$ cat config.mk
export PLATFORM = ihp-sg13g2
export DESIGN_NAME = uart_block_assembler
export DESIGN_NICKNAME = d
export VERILOG_FILES = /design/src/rtl/uart_block_assembler_pkg.sv /design/src/rtl/uart_idle_timer.sv /design/src/rtl/uart_block_assembler.sv
export SDC_FILE = /design/constraint.sdc
export NUM_CORES = 1
export LEC_CHECK = 0
export ABC_AREA = 0
export BUFFER_PORTS_ARGS = -buffer_cell sg13g2_buf_4
export CAP_MARGIN = 20
export CORE_UTILIZATION = 55
export DETAILED_ROUTE_END_ITERATION = 8
export PLACE_DENSITY = 0.84
export SLEW_MARGIN = 0
export SYNTH_ARGS = -nofsm -noshare
export SYNTH_HDL_FRONTEND = slang
export SYNTH_SLANG_ARGS = --single-unit
$ cat constraint.sdc
create_clock -name i_Clk -period 4.3 [get_ports i_Clk]
set_clock_uncertainty 0.15 [all_clocks]
set_input_delay 0.645 -clock i_Clk [delete_from_list [all_inputs] [get_ports i_Clk]]
set_output_delay 0.645 -clock i_Clk [all_outputs]
set_load 0.02 [all_outputs]
$ cat src/rtl/uart_block_assembler_pkg.sv
// Shared types and constants for the UART-to-DES block assembler.
// Holds the assembly state encoding and the byte-append helper.
package uart_block_assembler_pkg;

  typedef enum logic [1:0] {
    EMPTY = 2'h0,
    ACCUM = 2'h1,
    HELD  = 2'h2
  } asm_state_t;

  localparam int BLOCK_BYTES = 8;
  localparam int DES_BLOCK_W = 64;

  // Oldest byte drifts toward the MSB as new bytes enter at the bottom.
  function automatic logic [DES_BLOCK_W-1:0] shift_in(
    input logic [DES_BLOCK_W-1:0] blk,
    input logic [7:0]             b
  );
    return {blk[DES_BLOCK_W-9:0], b};
  endfunction

endpackage

$ cat src/rtl/uart_idle_timer.sv
// Inter-byte idle timer: counts while enabled, o_Tc flags the last idle cycle.
// Wraps to zero on terminal count so it can never overflow its width.
module uart_idle_timer #(
  parameter int TIMEOUT_CYCLES = 50000,
  parameter int TMR_W          = 16
) (
  input  logic i_Clk,
  input  logic i_Rst,
  input  logic i_Clear,
  input  logic i_Enable,
  output logic o_Tc
);

  localparam logic [TMR_W-1:0] LP_LAST = TMR_W'(TIMEOUT_CYCLES - 1);

  logic [TMR_W-1:0] r_Count;
  logic             w_AtLast;

  assign w_AtLast = (r_Count == LP_LAST);

  always_ff @(posedge i_Clk or posedge i_Rst) begin
    if (i_Rst) begin
      r_Count <= '0;
    end else if (i_Clear) begin
      r_Count <= '0;
    end else if (i_Enable) begin
      r_Count <= w_AtLast ? '0 : r_Count + 1'b1;
    end
  end

  // A clear in the same cycle (new byte) overrides expiry.
  assign o_Tc = i_Enable && !i_Clear && w_AtLast;

endmodule

$ cat src/rtl/uart_block_assembler.sv
// Packs UART byte strobes into 64-bit blocks, first byte in the MSB, with a
// double-buffered valid/ready output, idle timeout and overflow flagging.
module uart_block_assembler
  import uart_block_assembler_pkg::*;
#(
  parameter int BLOCK_BYTES    = 8,
  parameter int TIMEOUT_CYCLES = 50000,
  parameter int TMR_W          = 16
) (
  input  logic                   i_Clk,
  input  logic                   i_Rst,
  input  logic                   i_fDone,
  input  logic [7:0]             i_Data,
  input  logic                   i_Ready,
  output logic                   o_Valid,
  output logic [DES_BLOCK_W-1:0] o_Block,
  output logic                   o_fOvf,
  output logic                   o_fTimeout,
  output logic [3:0]             o_Cnt
);

  asm_state_t             r_State;
  logic [DES_BLOCK_W-1:0] r_Asm;
  logic [3:0]             r_Cnt;
  logic                   r_Valid;
  logic [DES_BLOCK_W-1:0] r_Block;
  logic                   r_fOvf;
  logic                   r_fTimeout;

  logic                   w_OutFree;
  logic                   w_LastByte;
  logic                   w_TmrClear;
  logic                   w_TmrEnable;
  logic                   w_Tc;
  logic [DES_BLOCK_W-1:0] w_AsmShift;

  assign w_OutFree   = !r_Valid || i_Ready;
  assign w_LastByte  = (r_Cnt == 4'(BLOCK_BYTES - 1));
  assign w_AsmShift  = shift_in(r_Asm, i_Data);
  assign w_TmrEnable = (r_State == ACCUM);
  assign w_TmrClear  = i_fDone || (r_State != ACCUM);

  uart_idle_timer #(
    .TIMEOUT_CYCLES(TIMEOUT_CYCLES),
    .TMR_W         (TMR_W)
  ) u_idle_timer (
    .i_Clk   (i_Clk),
    .i_Rst   (i_Rst),
    .i_Clear (w_TmrClear),
    .i_Enable(w_TmrEnable),
    .o_Tc    (w_Tc)
  );

  always_ff @(posedge i_Clk or posedge i_Rst) begin
    if (i_Rst) begin
      r_State    <= EMPTY;
      r_Asm      <= '0;
      r_Cnt      <= '0;
      r_Valid    <= 1'b0;
      r_Block    <= '0;
      r_fOvf     <= 1'b0;
      r_fTimeout <= 1'b0;
    end else begin
      r_fOvf     <= 1'b0;
      r_fTimeout <= 1'b0;
      // Consumed output drops unless a transfer below refills it this cycle.
      if (r_Valid && i_Ready) begin
        r_Valid <= 1'b0;
      end

      case (r_State)
        HELD: begin
          if (i_fDone) begin
            r_fOvf <= 1'b1;
          end
          if (w_OutFree) begin
            r_Block <= r_Asm;
            r_Valid <= 1'b1;
            r_Asm   <= '0;
            r_Cnt   <= '0;
            r_State <= EMPTY;
          end
        end

        default: begin
          if (i_fDone) begin
            if (w_LastByte) begin
              if (w_OutFree) begin
                r_Block <= w_AsmShift;
                r_Valid <= 1'b1;
                r_Asm   <= '0;
                r_Cnt   <= '0;
                r_State <= EMPTY;
              end else begin
                r_Asm   <= w_AsmShift;
                r_Cnt   <= 4'(BLOCK_BYTES);
                r_State <= HELD;
              end
            end else begin
              r_Asm   <= w_AsmShift;
              r_Cnt   <= r_Cnt + 4'd1;
              r_State <= ACCUM;
            end
          end else if (w_Tc) begin
            r_Asm      <= '0;
            r_Cnt      <= '0;
            r_State    <= EMPTY;
            r_fTimeout <= 1'b1;
          end
        end
      endcase
    end
  end

  assign o_Valid    = r_Valid;
  assign o_Block    = r_Block;
  assign o_fOvf     = r_fOvf;
  assign o_fTimeout = r_fTimeout;
  assign o_Cnt      = r_Cnt;

endmodule

==> reports/qor.csv, run 1 <==
stage,metric,value,unit
outcome,status,finished with violations,
outcome,failing checks,max-fanout violations,
setup_path,CP max FO,8,
route,Routed WL,24100,um
place,GPL Wtd Cong,0.529,
synth,syn_area_per_cell,21.0,um^2
sta,fin crit share,0.514,
floorplanning,initial core utilization,0.569,
floorplanning,Chip Width,191,um
global_route,Congestion Overflow GR,0,
setup_path,"most used cell, CP",buf_1,
sta,final worst setup slack,2.09,ns
sta,slew margin rel.,0.838,
cts,setup bufs post-CTS,0,
route,Via-to-Cell Ratio,6.66,
sta,max-fanout violation count,1,
final_layout,share of cells above drive strength 1,0.164,
setup_path,worst path buffer plus inverter count,5,
sta,Final Hold Slack,0.149,ns
global_route,vias in the first global route,5440,
floorplanning,die area,36400,um^2
route,1st-iter DRT viols,412,
place,dpl cells,747,
setup_path,crit path capture type,flop,
floorplanning,core area,23400,um^2
route,wl on Metal2,12700,um
synth,post-synthesis sequential area ratio,0.562,
setup_path,CP cell instances,"nor2b_1, buf_1, buf_1, buf_1, buf_1, buf_1, mux2_1, mux2_1",
cts,htree depth,5,
sta,worst-margin pin slew,0.407,ns
final_layout,Final nets,810,
sta,Final Max Tran Viols,0,
cts,"CTS clk-pin slew, worst paths",0.03,ns
final_layout,Ant. Diodes,0,
floorplanning,Well Taps,0,
final_layout,final non-filler cell total,803,
route,DRC Markers,0,
floorplanning,I/O Pins,83,
place,DP Worst Slack,1.81,ns
global_route,initial antenna violation count,0,
power_and_ir_drop,Pwr Density,314,nW/um^2
setup_path,"Largest delay share family, worst path",buffers and inverters,
cts,Num CTS Buffers,49,
global_route,first-pass GRT wire length,38300,um
route,Detail Route Antenna Nets,0,
sta,final number of setup-violating endpoints,0,
synth,#FFs+latches synth,153,
route,total iterations of the first detailed-routing run,5,
sta,fin crit period,2.21,ns
power_and_ir_drop,Pleak,615,nW
flow_run,maxcap violations,0,
min_path,Hold Path Class,reg -> reg,
cts,Root Driver,buf_8,
synth,YS warnings,1,
setup_path,Setup Crit Path Kind,reg -> reg,
floorplanning,Rows,40,
setup_path,CP required,4.40,ns
synth,Mapped Cells,634,
setup_path,Startpoint Class,flop,
cts,Post-CTS Resized,0,
setup_path,Crit path arrival time,2.31,ns
setup_path,"Slowest-stage cell, CP",buf_1,
sta,Fin. Hold Viols,0,
route,Avg WL per Cell,30.0,um
route,Metal4 wire length,1000,um
cts,Max clock buf depth,3,
synth,syn nets,646,
sta,Max Freq,0.452,GHz
sta,Setup TNS,0,ns
synth,ys flop type,dfrbpq_1,
power_and_ir_drop,maximum vdd ir drop,6.43,mV
final_layout,P&R area growth vs syn,18.7,%
final_layout,fin util,0.675,
sta,RSZ-0062 raised after global routing,no,
synth,Synth cell types,26,
setup_path,max incr delay on CP,0.27,ns
cts,Hold Buf Count CTS,0,
synth,synthesized area,13300,um^2
place,Final HPWL DP,17500,um
cts,CTS tree,built,
global_route,largest net degree at the start of global routing,17,
route,DR WL Metal3,10300,um
route,Vias,5347,
global_route,GRT Util Overall,0.0910,
place,IO Port Bufs,82,
cts,worst skew pair latency,0.37,ns
floorplanning,DIE HEIGHT,191,um
cts,# clock sinks,153,
==> flip-flops by register name (all words and copies together) (netlist names) <==
signal	cells
o_fTimeout	1
r_State	2
o_Cnt	4
o_Block	64
u_idle_timer.r_Count	16
o_fOvf	1
o_Valid	1
r_Asm	64
==> cell usage in the layout (no fill, tap or decap), drive strengths merged <==
master	n
nand4	14
and4	1
a21oi	1
and3	1
inv	15
nand2	74
dfrbpq	153
mux2	129
buf	217
nand3	63
nor3	6
nor2b	5
xor2	5
a21o	1
or4	1
nor2	22
and2	2
nand2b	3
nor4	4
o21ai	76
xnor2	10
==> path summary, 6_finish.rpt <==
path	from	to	slack, ns	cells after the start
max	r_State[1]	o_Block[55]	2.09	8
min	r_Asm[58]	r_Asm[58]	0.15	2
max reg2reg	r_State[1]	o_Block[55]	2.09	8
min reg2reg	r_Asm[58]	r_Asm[58]	0.15	2
max in group asynchronous	i_Rst	o_Block[11]	2.47	7
min in group asynchronous	i_Rst	o_Block[61]	0.45	2
==> layer usage <==
metal	vias to the layer above	GRT usage	part of all wire
Metal2	2494	0.238	0.53
Metal3	168	0.134	0.43
Metal4	4	0.00331	0.042
Metal5	-	0	0.00058
Metal1	2681	-	-
==> logic make-up (layout without fill, tap and decap cells) <==
family / Yosys count / count (layout) / synth area share
compound gates: 78 / 78 / 0.0533
mux: 129 / 129 / 0.176
flops: 153 / 153 / 0.562
xor+xnor: 15 / 15 / 0.0163
simple gates: 196 / 196 / 0.124
buf+inv: 63 / 232 / 0.0683
==> per-stage QoR <==
step           total power, W  instance area (um^2)
3_3_place_gp          0.00338                 14300
4_1_cts               0.00500                 15800
6_report              0.00498                 15800
5_1_grt               0.00515                 15800
2_1_floorplan         0.00300                 13300
3_5_place_dp          0.00341                 14300
==> worst min-delay path: stages (launching register included) <==
cell	delay, ns
dfrbpq_1	0.17
nand2_1	0.04
o21ai_1	0.05
==> power breakdown <==
| group | switching [W] | internal [W] | total, W |
|---|---|---|---|
| logic | 0.000351 | 0.000433 | 0.000783 |
| registers | 0.000186 | 0.00242 | 0.00261 |
| clock network | 0.000481 | 0.00111 | 0.00159 |
| total | 0.00102 | 0.00396 | 0.00498 |
==> cell type report <==
class	count	area [um^2]
Inverter	8	43.5
Timing Repair Buffer	168	1810
Sequential cell	153	7500
Clock buffer	49	1500
Clock inverter	7	38.1
Fill cell	1007	7620
Multi-Input combinational cell	418	4930
==> synth_stat cells (all sizes together), types with 2 or more instances <==
library cell / number / area [um^2]
o21ai: 76 / 689
and2: 2 / 18.1
nand4: 14 / 152
dfrbpq: 153 / 7500
inv: 8 / 43.5
nor2b: 5 / 45.4
nand2b: 3 / 27.2
nand3: 63 / 572
nor3: 6 / 61.7
buf: 55 / 867
xnor2: 10 / 145
xor2: 5 / 72.6
nand2: 74 / 537
nor4: 4 / 43.5
nor2: 22 / 160
mux2: 129 / 2340
Note: power is estimated with default switching activity, not from simulation.
==> inputs of run 2 (changes only) <==
--- a/config.mk
+++ b/config.mk
@@ -8,7 +8,7 @@
 export ABC_AREA = 0
 export BUFFER_PORTS_ARGS = -buffer_cell sg13g2_buf_4
 export CAP_MARGIN = 20
-export CORE_UTILIZATION = 55
+export CORE_UTILIZATION = 53
 export DETAILED_ROUTE_END_ITERATION = 8
 export PLACE_DENSITY = 0.84
 export SLEW_MARGIN = 0
==> constraint.sdc (replaced) <==
create_clock -name i_Clk -period 1.93 [get_ports i_Clk]
set_clock_uncertainty 0.15 [all_clocks]
set_input_delay 0.2895 -clock i_Clk [delete_from_list [all_inputs] [get_ports i_Clk]]
set_output_delay 0.2895 -clock i_Clk [all_outputs]
set_load 0.02 [all_outputs]
==> reports/qor.csv, run 2 (synthesized netlist as in run 1, its figures left out) <==
stage,metric,value,unit
setup_path,worst r2r src,o_Cnt[0],
setup_path,CP max FO,8,
final_layout,P&R area growth vs syn,21.2,%
sta,Max Freq,0.628,GHz
setup_path,worst path buffer plus inverter count,2,
final_layout,"commonest cells after routing, fill and taps aside","dfrbpq_1 (153), mux2_1 (129), buf_4 (86)",
cts,Root Driver,buf_8,
final_layout,Fill cells,1055,
power_and_ir_drop,Logic pwr share,0.160,
power_and_ir_drop,Power Total,0.0111,W
global_route,Congestion Overflow GR,0,
setup_path,max incr delay on CP,0.26,ns
setup_path,Crit path arrival time,1.69,ns
power_and_ir_drop,Pleak,669,nW
sta,worst-margin pin slew,0.396,ns
global_route,initial antenna violation count,0,
setup_path,Setup Crit Path Kind,reg -> reg,
place,GPL Wtd Cong,0.526,
cts,Max clock buf depth,3,
final_layout,Final nets,831,
min_path,Worst Hold Endpoint,r_State[1],
sta,Final Hold Slack,0.0386,ns
floorplanning,core area,24500,um^2
sta,RSZ-0062 raised after global routing,no,
route,Vias,5461,
outcome,status,finished with violations,
cts,Num CTS Buffers,49,
sta,final number of setup-violating endpoints,0,
final_layout,"commonest non-fill, non-tap cell in the layout",dfrbpq_1,
sta,fin crit period,1.59,ns
cts,"CTS clk-pin slew, worst paths",0.03,ns
sta,Fin. Hold Viols,0,
floorplanning,die area,37500,um^2
cts,# clock sinks,153,
global_route,vias in the first global route,5627,
power_and_ir_drop,Int Pwr,0.00884,W
place,IO Port Bufs,82,
min_path,HP Start,i_fDone,
power_and_ir_drop,maximum vdd ir drop,9.45,mV
min_path,hold depth,3,
route,Avg WL per Cell,30.7,um
setup_path,Startpoint Class,flop,
route,DRC Markers,0,
floorplanning,Well Taps,0,
setup_path,CP required,2.03,ns
route,Via-to-Cell Ratio,6.63,
setup_path,R2R Path End,o_Block[5],
floorplanning,Chip Width,194,um
setup_path,CP cell instances,"and3_1, nand3_1, a21o_1, buf_8, buf_2, mux2_1",
sta,max-fanout violation count,1,
cts,htree depth,5,
power_and_ir_drop,Sw Pwr,0.00229,W
outcome,failing checks,max-fanout violations,
route,Detail Route Antenna Nets,0,
global_route,largest net degree at the start of global routing,17,
place,Final HPWL DP,18400,um
route,Routed WL,25300,um
final_layout,fin util,0.660,
min_path,Hold Path Class,in -> reg,
setup_path,crit path capture type,flop,
power_and_ir_drop,Pwr Density,689,nW/um^2
sta,fin crit share,0.825,
power_and_ir_drop,Clk network pwr share,0.317,
route,1st-iter DRT viols,423,
sta,Final Max Tran Viols,0,
setup_path,"Largest delay share family, worst path",simple AND/OR/NAND/NOR gates,
global_route,GRT Util Overall,0.0926,
floorplanning,I/O Pins,83,
flow_run,maxcap violations,0,
sta,slew margin rel.,0.842,
setup_path,R2R Setup Slk,0.34,ns
place,placed inst area,14500,um^2
final_layout,share of cells above drive strength 1,0.180,
sta,Setup TNS,0,ns
floorplanning,initial core utilization,0.545,
cts,CTS tree,built,
final_layout,final instance area,16200,um^2
setup_path,"Slowest-stage cell, CP",a21o_1,
route,total iterations of the first detailed-routing run,4,
final_layout,Ant. Diodes,0,
power_and_ir_drop,Sw Ratio,0.206,
setup_path,R2R depth,6,
floorplanning,DIE HEIGHT,194,um
floorplanning,Rows,41,
global_route,first-pass GRT wire length,39900,um
power_and_ir_drop,Reg power frac,0.523,
cts,Post-CTS Resized,0,
cts,worst skew pair latency,0.37,ns
-- run 2: what timing repair did --
action | in CTS | in global routing
setup buffers | 0 | 0
hold buffers | 9 | 0
hold endpoints to repair | 10 | 0
-- run 2: stage by stage --
stage	cells	setup slack, ns
after global routing	824	0.229
after detailed placement	759	0.353
after global placement	759	0.403
after CTS	824	0.362
final	824	0.338
after floorplan	634	0.602
-- run 2: metal layers --
metal / global-route usage / wire length [um] / up-vias / share of wire
Metal1: - / - / 2730 / -
Metal3: 0.143 / 11100 / 169 / 0.44
Metal2: 0.236 / 13200 / 2562 / 0.52
Metal5: 0 / 0 / - / 0
Metal4: 0.00142 / 980 / 0 / 0.039
-- run 2: final cells by class --
class / count / area (um^2) / area share
multi-input combinational: 418 / 4930 / 0.305
timing repair buffer: 189 / 2140 / 0.133
inverter: 8 / 49.0 / 0.00303
clock inverter: 7 / 38.1 / 0.00236
clock buffer: 49 / 1500 / 0.0931
sequential: 153 / 7500 / 0.464
-- run 2: worst register-to-register path, stage by stage, from the launching register on --
cell and delay [ns]:
dfrbpq_1 0.24, and3_1 0.21, nand3_1 0.17, a21o_1 0.26, buf_8 0.14, buf_2 0.13, mux2_1 0.16
-- run 2: power groups by stage --
stage               Sequential (W)  Clock (W)  Combinational, W
floorplan                  0.00598          0          0.000660
global placement           0.00582          0           0.00174
detailed placement         0.00585          0           0.00178
CTS                        0.00583    0.00355           0.00181
global route               0.00589    0.00369           0.00192
finish                     0.00582    0.00353           0.00178
-- run 2: worst max path at each step --
stage / endpoint / startpoint / depth (start not counted) / slack [ns]
3_5_place_dp: r_Asm[27] / i_fDone / 7 / 0.35
6_report: o_Block[5] / o_Cnt[0] / 6 / 0.34
5_1_grt: r_Asm[25] / u_idle_timer.r_Count[0] / 6 / 0.23
3_3_place_gp: r_Asm[7] / i_fDone / 7 / 0.40
4_1_cts: o_Block[5] / o_Cnt[0] / 6 / 0.36
2_1_floorplan: o_Block[0] / o_Cnt[0] / 7 / 0.60
==> inputs of run 3 (changes only) <==
==> constraint.sdc (replaced) <==
create_clock -name i_Clk -period 1.3 [get_ports i_Clk]
set_clock_uncertainty 0.15 [all_clocks]
set_input_delay 0.195 -clock i_Clk [delete_from_list [all_inputs] [get_ports i_Clk]]
set_output_delay 0.195 -clock i_Clk [all_outputs]
set_load 0.02 [all_outputs]
==> reports/qor.csv, run 3 (synthesized netlist as in run 1, its figures left out) <==
stage,metric,value,unit
setup_path,CP max FO,8,
route,Vias,5847,
sta,fin crit share,1.04,
cts,CTS tree,built,
final_layout,Ant. Diodes,0,
route,DRC Markers,0,
power_and_ir_drop,Clk network pwr share,0.316,
setup_path,Setup Crit Path Kind,reg -> reg,
sta,Final Max Tran Viols,0,
sta,max-fanout violation count,1,
setup_path,CP startpoint,u_idle_timer.r_Count[3],
cts,# clock sinks,153,
final_layout,"commonest cells after routing, fill and taps aside","dfrbpq_1 (149), mux2_1 (128), buf_4 (94)",
global_route,initial antenna violation count,0,
power_and_ir_drop,Logic pwr share,0.167,
route,1st-iter DRT viols,486,
global_route,vias in the first global route,5664,
final_layout,register area,7500,um^2
sta,Fin. Hold Viols,0,
power_and_ir_drop,Reg power frac,0.517,
place,DP Worst Slack,-0.0865,ns
route,wl on Metal2,14300,um
route,DR WL Metal3,11200,um
final_layout,Multi-input gate area,4960,um^2
setup_path,CP required,1.38,ns
sta,slew margin rel.,0.876,
cts,htree depth,5,
global_route,Congestion Overflow GR,0,
floorplanning,Rows,41,
power_and_ir_drop,Int Pwr,0.0132,W
setup_path,worst r2r src,u_idle_timer.r_Count[3],
place,GPL Wtd Cong,0.521,
min_path,HP Start,i_fDone,
route,Routed WL,27300,um
outcome,failing checks,"max-fanout violations, negative setup slack",
cts,Root Driver,buf_8,
setup_path,crit path capture type,flop,
sta,RSZ-0062 raised after global routing,yes,
route,Via-to-Cell Ratio,6.72,
power_and_ir_drop,maximum vdd ir drop,9.46,mV
route,Avg WL per Cell,31.4,um
power_and_ir_drop,Pwr Density,977,nW/um^2
cts,worst skew pair latency,0.37,ns
final_layout,Final nets,876,
power_and_ir_drop,Pleak,644,nW
power_and_ir_drop,Sw Ratio,0.208,
cts,Num CTS Buffers,49,
route,Detail Route Antenna Nets,0,
min_path,Hold Path Class,in -> reg,
cts,"CTS clk-pin slew, worst paths",0.03,ns
flow_run,maxcap violations,0,
final_layout,P&R area growth vs syn,28.0,%
final_layout,Fill cells,948,
setup_path,Crit path arrival time,1.44,ns
sta,worst-margin pin slew,0.312,ns
final_layout,"commonest non-fill, non-tap cell in the layout",dfrbpq_1,
global_route,largest net degree at the start of global routing,17,
sta,final number of setup-violating endpoints,54,
place,IO Port Bufs,82,
power_and_ir_drop,Sw Pwr,0.00347,W
floorplanning,core area,24500,um^2
floorplanning,DIE HEIGHT,194,um
floorplanning,I/O Pins,83,
floorplanning,initial core utilization,0.545,
final_layout,share of cells above drive strength 1,0.245,
final_layout,fin util,0.697,
route,total iterations of the first detailed-routing run,5,
setup_path,Startpoint Class,flop,
floorplanning,die area,37500,um^2
cts,Max clock buf depth,3,
sta,fin crit period,1.36,ns
route,Metal4 wire length,1730,um
global_route,GRT Util Overall,0.0936,
sta,Max Freq,0.737,GHz
place,Final HPWL DP,18400,um
sta,final worst setup slack,-0.0577,ns
outcome,status,finished with violations,
floorplanning,Chip Width,194,um
floorplanning,Well Taps,0,
global_route,first-pass GRT wire length,40500,um
## run 3: worst paths after layout
| kind | endpoint | slack (ns) | depth (start not counted) |
|---|---|---|---|
| max reg2reg | r_Asm[23] | -0.06 | 7 |
| min reg2reg | r_Asm[61] | 0.15 | 2 |
| max in group asynchronous | r_Asm[15] | 0.23 | 5 |
| max | r_Asm[23] | -0.06 | 7 |
| min | r_State[0] | 0.03 | 5 |
| min in group asynchronous | o_Block[44] | 0.37 | 4 |
## run 3: power by group through the flow
stage	clock network (W)	registers (W)	logic, W
2_1_floorplan	0	0.00889	0.000980
3_3_place_gp	0	0.00864	0.00263
3_5_place_dp	0	0.00868	0.00271
4_1_cts	0.00528	0.00865	0.00277
5_1_grt	0.00552	0.00873	0.00298
6_report	0.00527	0.00863	0.00278
## run 3: per-layer routing
layer	up-vias	global-route usage	part of all wire
Metal1	2824	-	-
Metal2	2755	0.241	0.53
Metal5	-	0	0.0015
Metal4	7	0.00747	0.063
Metal3	261	0.137	0.41
## run 3: worst max-delay path, stage by stage, from the launching register on
cell and delay [ns]:
dfrbpq_1 0.18, nand4_1 0.15, or4_1 0.24, nor3_2 0.11, buf_2 0.14, buf_8 0.10, buf_16 0.08, o21ai_1 0.08
## run 3: timing repair
item / 4_1_cts / 5_1_grt
hold endpoints to repair: 21 / 0
gates cloned: 0 / 0
pin swaps: 4 / 37
resized for setup: 11 / 21
setup buffers: 1 / 15
endpoints found under the setup margin: 102 / 129
hold buffers: 11 / 0
## run 3: through the flow
stage / instances / cell area (um^2) / TNS [ns] / total power [W] / hold WS, ns
2_1_floorplan: 634 / 13300 / 0 / 0.00987 / 0.122
3_3_place_gp: 786 / 15000 / -0.110 / 0.0113 / 0.133
3_5_place_dp: 786 / 15000 / -1.74 / 0.0114 / 0.140
4_1_cts: 855 / 16800 / -0.301 / 0.0167 / 0.0113
5_1_grt: 870 / 17100 / -4.54 / 0.0172 / 0.0360
6_report: 870 / 17100 / -1.40 / 0.0167 / 0.0284
## run 3: layout make-up
type                       count  area share
sequential                   153       0.440
multi-input combinational    418       0.291
timing repair buffer         234       0.176
clock buffer                  50      0.0886
inverter                       8     0.00298
clock inverter                 7     0.00223
